`config.mk`:
```
export PLATFORM = ihp-sg13g2
export DESIGN_NAME = arbiter
export DESIGN_NICKNAME = d
export VERILOG_FILES = /design/src/rtl/arbiter.sv
export SDC_FILE = /design/constraint.sdc
export NUM_CORES = 1
export LEC_CHECK = 0
export BUFFER_PORTS_ARGS = -buffer_cell sg13g2_buf_2
export CORE_MARGIN = 25
export CORE_UTILIZATION = 40
export CTS_BUF_LIST = sg13g2_buf_8
export DETAILED_ROUTE_END_ITERATION = 8
export SLEW_MARGIN = 10
export SYNTH_ARGS = -nofsm -noshare
export SYNTH_HDL_FRONTEND = slang
export SYNTH_SLANG_ARGS = --single-unit
export TNS_END_PERCENT = 30
```
`constraint.sdc`:
```
create_clock -name clk -period 1.5 [get_ports clk]
set_input_delay 0 -clock clk [delete_from_list [all_inputs] [get_ports clk]]
set_output_delay 0 -clock clk [all_outputs]
set_load 0.02 [all_outputs]
```
`src/rtl/arbiter.sv`:
```
// Centralised fixed-priority bus arbiter with one serial line per master in
// each direction. Master 0 has the highest priority.
// Build option: define ARBITER_PREEMPT_EN to let a higher-priority pending
// master force the current owner to split its transaction (HOLD frame).
`timescale 1ns/1ps

module arbiter #(
    parameter int NO_MASTERS = 2,
    parameter int NO_SLAVES  = 3,
    parameter int S_ID_WIDTH = $clog2(NO_SLAVES + 1),
    parameter int M_ID_WIDTH = $clog2(NO_MASTERS)
) (
    input  logic                             clk,
    input  logic                             rstN,
    input  logic                             port_in  [NO_MASTERS],
    output logic                             port_out [NO_MASTERS],
    output logic                             ready,
    output logic [S_ID_WIDTH+M_ID_WIDTH-1:0] bus_state
);

    localparam int         CNT_W      = $clog2(S_ID_WIDTH) + 1;
    localparam logic [1:0] CODE_GRANT = 2'b01;
    localparam logic [1:0] CODE_OVER  = 2'b11;
    localparam logic [1:0] CODE_DONE  = 2'b10;
`ifdef ARBITER_PREEMPT_EN
    localparam logic [1:0] CODE_HOLD  = 2'b10;
`endif

    typedef enum logic [3:0] {
        RX_IDLE, RX_S1, RX_REQ2, RX_ID, RX_STOP, RX_ACK2, RX_COM, RX_C1, RX_C2, RX_C3
    } rx_state_t;

    typedef enum logic [2:0] {IDLE, GRANT, WAIT_ACK, BUSY, PREEMPT} arb_state_t;

    // Frame events are decoded on the very bit that completes the frame so
    // the arbiter can react on the same clock edge.
    logic [NO_MASTERS-1:0]                 req_evt, ack_evt, over_evt, done_evt;
    logic [NO_MASTERS-1:0][S_ID_WIDTH-1:0] req_id;

    for (genvar i = 0; i < NO_MASTERS; i++) begin : g_rx
        rx_state_t             rx_state;
        logic [S_ID_WIDTH-1:0] rx_id;
        logic [CNT_W-1:0]      rx_cnt;
        logic [1:0]            rx_code;

        // Walk the incoming bit sequence; any unexpected bit drops back to idle
        always_ff @(posedge clk or negedge rstN) begin
            if (!rstN) begin
                rx_state <= RX_IDLE;
                rx_id    <= '0;
                rx_cnt   <= '0;
                rx_code  <= '0;
            end else begin
                case (rx_state)
                    RX_IDLE: if (port_in[i]) rx_state <= RX_S1;
                    RX_S1:   rx_state <= port_in[i] ? RX_REQ2 : RX_ACK2;
                    RX_REQ2: begin
                        rx_cnt   <= '0;
                        rx_state <= port_in[i] ? RX_ID : RX_IDLE;
                    end
                    RX_ID: begin
                        rx_id <= (rx_id << 1) | S_ID_WIDTH'(port_in[i]);
                        if (rx_cnt == CNT_W'(S_ID_WIDTH - 1)) rx_state <= RX_STOP;
                        else                                  rx_cnt   <= rx_cnt + 1'b1;
                    end
                    RX_STOP: rx_state <= RX_IDLE;
                    RX_ACK2: rx_state <= port_in[i] ? RX_COM : RX_IDLE;
                    RX_COM:  if (!port_in[i]) rx_state <= RX_C1;
                    RX_C1: begin
                        rx_code[1] <= port_in[i];
                        rx_state   <= RX_C2;
                    end
                    RX_C2: begin
                        rx_code[0] <= port_in[i];
                        rx_state   <= RX_C3;
                    end
                    RX_C3:   rx_state <= RX_IDLE;
                    default: rx_state <= RX_IDLE;
                endcase
            end
        end

        assign req_evt[i]  = (rx_state == RX_STOP) && !port_in[i] && (rx_id != '0);
        assign req_id[i]   = rx_id;
        assign ack_evt[i]  = (rx_state == RX_ACK2) && port_in[i];
        assign over_evt[i] = (rx_state == RX_C3) && !port_in[i] && (rx_code == CODE_OVER);
        assign done_evt[i] = (rx_state == RX_C3) && !port_in[i] && (rx_code == CODE_DONE);
    end

    arb_state_t                            state;
    logic [NO_MASTERS-1:0]                 pending, held;
    logic [NO_MASTERS-1:0][S_ID_WIDTH-1:0] saved_id;
    logic [M_ID_WIDTH-1:0]                 owner;
    logic [NO_MASTERS-1:0][1:0]            tx_bits;
    logic [NO_MASTERS-1:0][1:0]            tx_cnt;
    logic [NO_MASTERS-1:0]                 tx_busy;
    logic [NO_MASTERS-1:0]                 fresh, cand;
    logic                                  sel_valid;
    logic [M_ID_WIDTH-1:0]                 sel;
    logic [S_ID_WIDTH-1:0]                 sel_slave;

    // A transmitter is busy until its frame has ended and the line is back at 0
    always_comb begin
        tx_busy = '0;
        for (int i = 0; i < NO_MASTERS; i++)
            tx_busy[i] = (tx_cnt[i] != 2'd0) || port_out[i];
    end

    // Pick the next master: fresh requests first, then split transactions resume
    always_comb begin
        fresh     = pending | req_evt;
        cand      = (fresh != '0) ? fresh : held;
        sel_valid = (cand != '0);
        sel       = '0;
        for (int i = NO_MASTERS - 1; i >= 0; i--)
            if (cand[i]) sel = M_ID_WIDTH'(i);
        sel_slave = req_evt[sel] ? req_id[sel] : saved_id[sel];
    end

`ifdef ARBITER_PREEMPT_EN
    logic preempt_req;

    // Flag any pending master that outranks the current owner
    always_comb begin
        preempt_req = 1'b0;
        for (int i = 0; i < NO_MASTERS; i++)
            if (pending[i] && (M_ID_WIDTH'(i) < owner)) preempt_req = 1'b1;
    end
`endif

    // Arbitration FSM plus the per-master frame transmitters
    always_ff @(posedge clk or negedge rstN) begin
        if (!rstN) begin
            state     <= IDLE;
            pending   <= '0;
            held      <= '0;
            saved_id  <= '0;
            owner     <= '0;
            tx_bits   <= '0;
            tx_cnt    <= '0;
            ready     <= 1'b0;
            bus_state <= '0;
            for (int i = 0; i < NO_MASTERS; i++) port_out[i] <= 1'b0;
        end else begin
            for (int i = 0; i < NO_MASTERS; i++) begin
                if (tx_cnt[i] != 2'd0) begin
                    port_out[i] <= tx_bits[i][1];
                    tx_bits[i]  <= {tx_bits[i][0], 1'b0};
                    tx_cnt[i]   <= tx_cnt[i] - 2'd1;
                end else begin
                    port_out[i] <= 1'b0;
                end
                if (req_evt[i]) begin
                    pending[i]  <= 1'b1;
                    saved_id[i] <= req_id[i];
                end
            end

            case (state)
                IDLE: begin
                    if (sel_valid) begin
                        owner        <= sel;
                        bus_state    <= {sel, sel_slave};
                        pending[sel] <= 1'b0;
                        held[sel]    <= 1'b0;
                        if (!tx_busy[sel]) begin
                            port_out[sel] <= 1'b1;
                            tx_bits[sel]  <= CODE_GRANT;
                            tx_cnt[sel]   <= 2'd2;
                            state         <= WAIT_ACK;
                        end else begin
                            state <= GRANT;
                        end
                    end
                end
                GRANT: begin
                    if (!tx_busy[owner]) begin
                        port_out[owner] <= 1'b1;
                        tx_bits[owner]  <= CODE_GRANT;
                        tx_cnt[owner]   <= 2'd2;
                        state           <= WAIT_ACK;
                    end
                end
                WAIT_ACK: begin
                    if (ack_evt[owner]) begin
                        ready <= 1'b1;
                        state <= BUSY;
                    end
                end
                BUSY: begin
                    if (over_evt[owner]) begin
                        ready          <= 1'b0;
                        bus_state      <= '0;
                        pending[owner] <= 1'b0;
                        state          <= IDLE;
                    end else if (done_evt[owner]) begin
                        ready           <= 1'b0;
                        held[owner]     <= 1'b1;
                        saved_id[owner] <= bus_state[S_ID_WIDTH-1:0];
                        bus_state       <= '0;
                        state           <= IDLE;
`ifdef ARBITER_PREEMPT_EN
                    end else if (preempt_req && !tx_busy[owner]) begin
                        port_out[owner] <= 1'b1;
                        tx_bits[owner]  <= CODE_HOLD;
                        tx_cnt[owner]   <= 2'd2;
                        state           <= PREEMPT;
`endif
                    end
                end
`ifdef ARBITER_PREEMPT_EN
                PREEMPT: begin
                    if (over_evt[owner]) begin
                        ready          <= 1'b0;
                        bus_state      <= '0;
                        pending[owner] <= 1'b0;
                        state          <= IDLE;
                    end else if (done_evt[owner]) begin
                        ready           <= 1'b0;
                        held[owner]     <= 1'b1;
                        saved_id[owner] <= bus_state[S_ID_WIDTH-1:0];
                        bus_state       <= '0;
                        state           <= IDLE;
                    end
                end
`endif
                default: state <= IDLE;
            endcase
        end
    end

endmodule

```
==> impl_results.md, run 1 <==
* Layout Utilization at 45.66%
* GR peak layer: Metal2
* Multi-input gate area at between 0.0015 and 0.002 mm2
* Vias in the first global route at 1874
* Fraction of layout cells with a size suffix above 1 at 9.574%
* Chip height at 151.7 um
* PD cells at 990.3 mW/mm2
* Antenna violations before repair at 0
* Die width at 151.7 um
* Synth warn at 1
* First-pass GRT wire length at between 10000 and 15000 um
* Crit-path cells: nand2b_1, or4_1, o21ai_1, mux4_1, nand2_1, o21ai_1
* Metal3 Usage GRT at 6.518%
* Syn Area/Cell at 16.76 um2
* P_sw at around 1200 uW
* Nets at 285
* Root Driver: buf_8
* Metal2 Resource Use GR at 10.15%
* CP most frequent cell: o21ai_1
* I/O pins at 10
* Wire length on Metal2 at approximately 3300 um
* Leak at between 0.3 and 0.4 uW
* Worst min path class: primary input to flop
* Hold path start: port_in[0]
* WL/cell at 22.33 um
* RSZ-0062 raised after global routing: no
* Hold Fails Final Rpt at 0
* Die area at 0.02303 mm2
* CP Launch Type: flop
* Worst hold margin at about 63 ps
* RD Place Congestion at 0.4500
* Clock Skew at 3.449 ps
* Gate power share at 27.4%
* Post-synth top area cell: dfrbpq_1
* # fillers at 603
* Routed WL at 6296 um
* Setup_tns at 0 ps
* Synthesized instance count at 247
* Synth Flop Type: dfrbpq_1
* WHS Path Cells at 2
* Metal4 wire len at between 60 and 70 um
* Total GRT Usage at 4.066%
* Crit path kind: flop to flop
* Total power at approximately 4500 uW
* Flop pwr share at 55.9%
* Clk sinks at between 40 and 50
* XOR/XNOR share of the synthesized area at 0%
* Seq. cell area at 0.002205 mm2
* Max transition margin at 85.82%
* TritonCTS clock tree: done
* Slew Limit Fails at 0
* Yosys cell types at 33
* R2R depth at 6
* Clk pwr share at between 10% and 20%
* Slowest CP cell: mux4_1
* Area grow syn2layout at 9.772%
* Worst setup EP type: flop
* Worst-case vdd ir drop at ~0.0065 V
* Post-synthesis mux area share at approximately 6.3%
* TritonRoute pass-1 iters at 4
* DR DRC count at 0
* Largest net degree at the start of global routing at 9
* Sw Ratio at 27.10%
* Timing-limited maximum frequency at 745.2 MHz
* Metal3 wire len at 2929 um
* Placed Area at 0.004300 mm2
* Core Region at between 0.009 and 0.01 mm2
* Max-fanout violation count at 0
* CTS Buffer Depth at 2
* Crit-path max cell delay at 300 ps
* Register area share after synthesis at 53.25%
* Hold EP: g_rx[1].rx_code[1]
* Synth top area share at 53.25%
* Post-route ant nets at 0
* Register bit total from synthesis at 45
* Tmin final at 1342 ps
* Clk Latency, worst-skew pair at 180 ps
* Grt Metal4 use at 0%
* Detailed Route Iter0 Violations at a little under 90
* H-tree Lvls at 3
* CP Data Required Time at 1550 ps
* Starting Density at 41.60%
* Fin crit share at 89.46%
* Max-Cap Viols at 0
* Reg-to-reg critical path endpoint: bus_state[1]
* Fin area at 0.004545 mm2
* Hold buffer count at CTS at 0
* Antenna cells at 0
* Number of buffer cells added on primary ports at 9
* Vias per cell at 6.209
* DPL Wire Length at 4769 um
* Crit-path max FO at 8
* GRT overflow at 0
* Compound-gate portion of the synthesized area at 14.06%
* Simple-gate share of the synthesized area at between 20% and 30%
* Synth top area cells: dfrbpq_1 (53%), o21ai_1 (5.9%), nand2_1 (5.1%)
* CTS clk-pin slew, worst paths at approximately 30 ps
* Total CTS buffers at 9
* Worst-margin pin slew at 355.6 ps
* P_int at 3281 uW
* Synthesized Nets at 251
* Crit path DAT at 1390 ps
* Final setup viols at 0
* R2R Path Start: g_rx[0].rx_state[2]
* Largest family of logic cells by synthesized area: simple AND/OR/NAND/NOR gates
* # rows at 26
* Internal reg-to-reg setup slack at 160 ps
* Status: completed
* Via count at ~1800
* Number of well taps at 0
* Mapped cell area at 0.004140 mm2
-- through the flow --
step,instances,setup slack [ps]
floorplan,247,260.9
global placement,270,72.78
detailed placement,270,70.51
CTS,282,51.76
global route,282,30.31
finish,282,158.0
-- sequential cells by signal (all words and copies together) (netlist names) --
signal and flops:
saved_id 4, pending 2, bus_state 3, state 2, port_out 2, held 2, ready 1, tx_bits 4
g_rx.rx_code 4, owner 1, tx_cnt 4, g_rx.rx_id 4, g_rx.rx_state 8, g_rx.rx_cnt 4
-- area by class of cell --
type | instances | share of cell area (%)
Clock buffer | 9 | 4.671
Timing Repair Buffer | 27 | 4.711
Sequential cell | 45 | 48.50
Clock inverter | 3 | 0.3593
Inverter | 16 | 1.956
Multi-Input combinational cell | 182 | 39.80
-- synth_stat cells (6+ instances only) --
master and number:
dfrbpq_1 45, nand2_1 29, o21ai_1 27, nor2_1 26
a21oi_1 18, inv_1 15, nor2b_1 10, mux2_1 9
nor3_1 9, nand2b_1 8, a21o_1 6
-- worst max-delay path by stage --
stage / slack [ps] / cells past startpoint / startpoint / end
2_1_floorplan: 260 / 8 / g_rx[1].rx_state[2] / state[0]
3_3_place_gp: 70 / 7 / g_rx[1].rx_state[0] / bus_state[1]
3_5_place_dp: 70 / 6 / g_rx[1].rx_state[0] / saved_id[3]
4_1_cts: 50 / 6 / g_rx[1].rx_state[0] / saved_id[3]
5_1_grt: 30 / 6 / g_rx[0].rx_state[0] / bus_state[1]
6_report: 160 / 6 / g_rx[0].rx_state[2] / bus_state[1]
-- power by group through the flow --
stage / logic (uW) / registers [uW] / clock network (uW)
floorplan: 942 / 2490 / 0
global placement: 1210 / 2530 / 0
detailed placement: 1220 / 2530 / 0
CTS: 1230 / 2520 / 774
global route: 1380 / 2570 / 827
finish: 1230 / 2520 / 752
-- cell usage in the layout, fill, tap and decap left out, types with 3 or more instances in the layout --
cell type and count:
a21o_1 6, a21oi_1 17, a22oi_1 5, and2_1 4, buf_1 17, buf_2 10
buf_8 9, dfrbpq_1 45, inv_1 18, mux2_1 9, nand2_1 29, nand2b_1 8
nand3_1 5, nand4_1 3, nor2_1 26, nor2b_1 9, nor3_1 8, nor4_1 5
o21ai_1 27, or2_1 4
-- worst max-delay path, delay by kind of cell (launching register included) --
kind               cells  cell delay [ps]
DFF                    1              250
AOI/OAI and AO/OA      2              210
and+or+nand+nor        3              450
muxes                  1              300
-- layer usage --
metal	vias to the layer above	part of all wire, %
Metal1	968	-
Metal2	766	52
Metal3	17	47
Metal4	0	1.1
Metal5	-	0
-- repair_timing --
action	CTS	global route
setup endpoints to repair	0	6
setup buffers	0	0
resized for setup	0	3
-- logic make-up (layout without fill, tap and decap cells) --
kind of cell | after synthesis | count (layout)
flops | 45 | 45
buf+inv | 20 | 55
simple gates | 111 | 111
compound gates | 59 | 59
mux | 12 | 12
Power figures use the tool's default switching activity.
==> inputs of run 2 (changes only) <==
--- a/config.mk
+++ b/config.mk
@@ -9,6 +9,7 @@
 export CORE_MARGIN = 25
 export CORE_UTILIZATION = 40
 export CTS_BUF_LIST = sg13g2_buf_8
+export CTS_CLUSTER_DIAMETER = 120
 export DETAILED_ROUTE_END_ITERATION = 8
 export SLEW_MARGIN = 10
 export SYNTH_ARGS = -nofsm -noshare
==> constraint.sdc (replaced) <==
create_clock -name clk -period 1.7 [get_ports clk]
set_input_delay 0 -clock clk [delete_from_list [all_inputs] [get_ports clk]]
set_output_delay 0 -clock clk [all_outputs]
set_load 0.02 [all_outputs]
==> impl_results.md, run 2 (synthesized netlist as in run 1, its figures left out) <==
* Fin crit share at 83.72% (-5.7 points)
* H-tree Lvls at 3 (unchanged)
* Vias in the first global route at 1834 (-2.1%)
* Starting Density at 41.60% (unchanged)
* Max transition margin at 83.59% (-2.2 points)
* Post-CTS sizing at 0 (unchanged)
* Via count at 1794 (+2.5%)
* Non-filler cells, final at 278 (-1.4%)
* Max-Cap Viols at 0 (unchanged)
* Layout Utilization at 45.19% (-0.47 points)
* Crit path launch: g_rx[1].rx_state[2]
* WL/cell at 22.59 um (+1.2%)
* Number of buffer cells added on primary ports at 9 (unchanged)
* Fraction of layout cells with a size suffix above 1 at 8.273% (-1.3 points)
* Hold buffer count at CTS at 0 (unchanged)
* Slew Limit Fails at 0 (unchanged)
* Chip height at 151.7 um (unchanged)
* Crit-path max FO at 6 (-2)
* RD Place Congestion at 0.4500 (unchanged)
* Most common cell after layout, fill and taps aside: dfrbpq_1
* Worst min path class: primary input to asynchronous set/reset pin
* Die area at 0.02303 mm2 (unchanged)
* CP Launch Type: flop
* Crit path DAT at 1470 ps (+80 ps)
* R2R depth at 7 (+1)
* Clk Latency, worst-skew pair at 170 ps (about the same)
* Clock Skew at 4.413 ps (+0.9647 ps)
* Reg-to-reg critical path endpoint: bus_state[1]
* Max FFs per register at 8 (unchanged)
* Worst-margin pin slew at 411.5 ps (+55.95 ps)
* Detailed Route Iter0 Violations at 136 (+53%)
* Routed WL at 6281 um (-0.24%)
* CP top delay family: simple AND/OR/NAND/NOR gates
* Leak at 0.3636 uW (+1.7%)
* Buf/Inv on CP at 1 (+1)
* # rows at 26 (unchanged)
* Number of post-CTS setup repair buffers at 0 (unchanged)
* Worst hold margin at 36.99 ps (-26.44 ps)
* CTS Buffer Depth at 2 (unchanged)
* Largest net degree at the start of global routing at 9 (unchanged)
* Clk sinks at 45 (unchanged)
* Root Driver: buf_8
* Worst setup EP type: flop
* Largest Register: g_rx.rx_state
* Antenna cells at 0 (unchanged)
* Core Region at 0.009954 mm2 (unchanged)
* R2R Path Start: g_rx[1].rx_state[2]
* First-pass GRT wire length at 10350 um (-3.4%)
* RSZ-0062 raised after global routing: no
* Slowest CP cell: mux4_1
* Number of well taps at 0 (unchanged)
* Tmin final at 1423 ps (+81.24 ps)
* CP Data Required Time at 1740 ps (+190 ps)
* Total GRT Usage at 3.842% (-0.22 points)
* Crit path kind: flop to flop
* PD cells at 877.7 mW/mm2 (-11%)
* Area grow syn2layout at 8.633%
* Antenna violations before repair at 0 (unchanged)
* Nets at 281 (-1.4%)
* Worst-case vdd ir drop at 0.005004 V (-23%)
* Final setup viols at 0 (unchanged)
* Commonest non-fill, non-tap cells in the layout: dfrbpq_1 (45), nand2_1 (29), o21ai_1 (27)
* Placed cells at 266 (-1.5%)
* Crit-path cells: nor2b_1, nand4_1, buf_1, o21ai_1, mux4_1, nand2_1, o21ai_1
* Vias per cell at 6.453 (+3.9%)
* Hold Fails Final Rpt at 0 (unchanged)
* Status: completed
* CP most frequent cell: o21ai_1
* DPL Wire Length at 4765 um (about the same)
* Total power at 3948 uW (-12%)
* CP Depth at 7 (+1)
* CTS clk-pin slew, worst paths at 30 ps (about the same)
* TritonRoute pass-1 iters at 4 (unchanged)
* Die width at 151.7 um (unchanged)
* I/O pins at 10 (unchanged)
* Timing-limited maximum frequency at 702.6 MHz (-5.7%)
* Internal reg-to-reg setup slack at 280 ps (+120 ps)
* Crit-path max cell delay at 280 ps (-20 ps)
* Total CTS buffers at 9 (unchanged)
* DR DRC count at 0 (unchanged)
* Max-fanout violation count at 0 (unchanged)
* TritonCTS clock tree: done
* Post-route ant nets at 0 (unchanged)
* Setup_tns at 0 ps (unchanged)
* GRT overflow at 0 (unchanged)
## run 2: power breakdown
| part | switching [uW] | total, uW | internal (uW) |
|---|---|---|---|
| combinational | 567 | 1060 | 488 |
| clock | 258 | 652 | 394 |
| sequential | 240 | 2240 | 2000 |
## run 2: cell type report
class / count / area (um2)
Fill cell: 594 / 5456
Sequential cell: 45 / 2205
Multi-Input combinational cell: 182 / 1793
Clock buffer: 9 / 212.3
Timing Repair Buffer: 23 / 183.3
Inverter: 16 / 88.91
Clock inverter: 3 / 16.33
## run 2: metal layers
| metal | up-vias | track usage [%] | wire length, um |
|---|---|---|---|
| Metal5 | - | 0 | 0 |
| Metal4 | 0 | 0 | 96 |
| Metal3 | 34 | 6.741 | 3078 |
| Metal2 | 800 | 8.834 | 3106 |
| Metal1 | 960 | - | - |
## run 2: how the worst max path moves through the flow
| stage | to | slack (ps) |
|---|---|---|
| floorplan | state[0] | 460 |
| global placement | bus_state[1] | 340 |
| detailed placement | bus_state[0] | 270 |
| CTS | bus_state[1] | 280 |
| global route | bus_state[1] | 150 |
| finish | bus_state[1] | 280 |
## run 2: stage by stage
stage	worst slack, ps	instance area, um2
2_1_floorplan	460.9	4140
3_3_place_gp	342.4	4269
3_5_place_dp	269.5	4269
4_1_cts	276.7	4498
5_1_grt	150.1	4498
6_report	276.8	4498
## run 2: worst reg2reg max path: stages, from the launching register on
cell      delay, ps
dfrbpq_1        220
nor2b_1         150
nand4_1         150
buf_1           150
o21ai_1         230
mux4_1          280
nand2_1          40
o21ai_1          60
==> inputs of run 3 (changes only) <==
==> constraint.sdc (replaced) <==
create_clock -name clk -period 1.4 [get_ports clk]
set_input_delay 0 -clock clk [delete_from_list [all_inputs] [get_ports clk]]
set_output_delay 0 -clock clk [all_outputs]
set_load 0.02 [all_outputs]
==> impl_results.md, run 3 (synthesized netlist as in run 1, its figures left out) <==
* Die width at 151.7 um (unchanged)
* Leak at 0.3544 uW (-2.5%)
* CP Launch Type: flop
* First-pass GRT wire length at 10790 um (+4.2%)
* CTS clk-pin slew, worst paths at 30 ps (about the same)
* Max FFs per register at 8 (unchanged)
* Layout Utilization at 46.04% (+0.86 points)
* Clock Skew at 2.921 ps (-1.493 ps)
* Antenna cells at 0 (unchanged)
* Tmin final at 1268 ps (-155.1 ps)
* Commonest non-fill, non-tap cells in the layout: dfrbpq_1 (45), nand2_1 (29), o21ai_1 (27)
* Clk Latency, worst-skew pair at 170 ps (about the same)
* Crit path DAT at 1320 ps (-150 ps)
* DR DRC count at 0 (unchanged)
* TritonCTS clock tree: done
* Worst-margin pin slew at 301.4 ps (-110.1 ps)
* WL/cell at 22.73 um (+0.58%)
* Routed WL at 6545 um (+4.2%)
* CTS Buffer Depth at 2 (unchanged)
* Post-route ant nets at 0 (unchanged)
* Starting Density at 41.60% (unchanged)
* Detailed Route Iter0 Violations at 88 (-35%)
* Area grow syn2layout at 10.69%
* Slew Limit Fails at 0 (unchanged)
* Fraction of layout cells with a size suffix above 1 at 9.722% (+1.4 points)
* Worst min path class: primary input to flop
* # rows at 26 (unchanged)
* Hold buffer count at CTS at 0 (unchanged)
* Crit path kind: flop to flop
* Worst-case vdd ir drop at 0.008001 V (+60%)
* TritonRoute pass-1 iters at 4 (unchanged)
* Worst hold margin at 59.17 ps (+22.17 ps)
* Fin crit share at 90.58% (+6.9 points)
* Number of well taps at 0 (unchanged)
* Largest Register: g_rx.rx_state
* GRT overflow at 0 (unchanged)
* DPL Wire Length at 4929 um (+3.4%)
* Total CTS buffers at 9 (unchanged)
* Worst setup EP type: flop
* Timing-limited maximum frequency at 788.6 MHz (+12%)
* Vias per cell at 6.219 (-3.6%)
* Total power at 4838 uW (+23%)
* Most common cell after layout, fill and taps aside: dfrbpq_1
* H-tree Lvls at 3 (unchanged)
* PD cells at 1056 mW/mm2 (+20%)
* Hold Fails Final Rpt at 0 (unchanged)
* Crit-path max FO at 4 (-2)
* RSZ-0062 raised after global routing: no
* Final setup viols at 0 (unchanged)
* Die area at 0.02303 mm2 (unchanged)
* Nets at 291 (+3.6%)
* Placed cells at 274 (+3.0%)
* Largest net degree at the start of global routing at 9 (unchanged)
* Chip height at 151.7 um (unchanged)
* Antenna violations before repair at 0 (unchanged)
* Non-filler cells, final at 288 (+3.6%)
* Root Driver: buf_8
* I/O pins at 10 (unchanged)
* RD Place Congestion at 0.4512 (+0.27%)
* Core Region at 0.009954 mm2 (unchanged)
* Number of buffer cells added on primary ports at 9 (unchanged)
* Total GRT Usage at 4.053% (+0.21 points)
* Setup_tns at 0 ps (unchanged)
* Max transition margin at 87.98% (+4.4 points)
* Via count at 1791 (-0.17%)
* CP Data Required Time at 1460 ps (-280 ps)
* Clk sinks at 45 (unchanged)
* Status: completed
* Vias in the first global route at 1839 (+0.27%)
* Max-fanout violation count at 0 (unchanged)
* Max-Cap Viols at 0 (unchanged)
run 3: cell count changes in the layout (fill, tap and decap cells not counted), sizes merged:
cell  change
buf      +10
run 3: through the flow:
step | instance area, um2 | setup WS, ps
after detailed placement | 4331 | 61.25
after global placement | 4331 | 87.98
final | 4583 | 131.9
after CTS | 4560 | 54.17
after global routing | 4583 | 16.53
after floorplan | 4140 | 160.9
run 3: layout make-up:
cell class / instances / area [um2]
Sequential cell: 45 / 2205
Inverter: 16 / 88.91
Multi-Input combinational cell: 182 / 1798
Clock inverter: 3 / 16.33
Timing Repair Buffer: 33 / 263.1
Fill cell: 604 / 5371
Clock buffer: 9 / 212.3
run 3: path summary, 6_finish.rpt:
path	end	slack, ps	startpoint	depth (start not counted)
max	state[0]	130	g_rx[1].rx_state[2]	6
min	g_rx[1].rx_code[1]	60	port_in[0]	2
max reg2reg	state[0]	130	g_rx[1].rx_state[2]	6
min reg2reg	g_rx[0].rx_code[1]	290	g_rx[0].rx_code[1]	2
max in group asynchronous	tx_cnt[3]	890	rstN	3
min in group asynchronous	bus_state[1]	80	rstN	1
run 3: report_power, final:
part           total (uW)  internal, uW  switching, uW
Combinational        1350           622            731
Sequential           2690          2430            261
Clock                 795           478            317
run 3: repair_timing:
action                                  4_1_cts  5_1_grt
endpoints found under the setup margin        0        3
setup buffers                                 0        2
gates resized for setup                       0        1
run 3: metal layers:
layer	wire, um	part of all wire [%]	track usage, %
Metal4	92	1.4	0
Metal3	3045	47	6.503
Metal5	0	0	0
Metal2	3408	52	10.11
run 3: worst max-delay path, stage by stage (launching register included):
cell and delay [ps]:
dfrbpq_1 180, nor2b_1 120, nand4_1 140, a221oi_1 310, mux2_2 260, nand3b_1 100, nand2_1 40
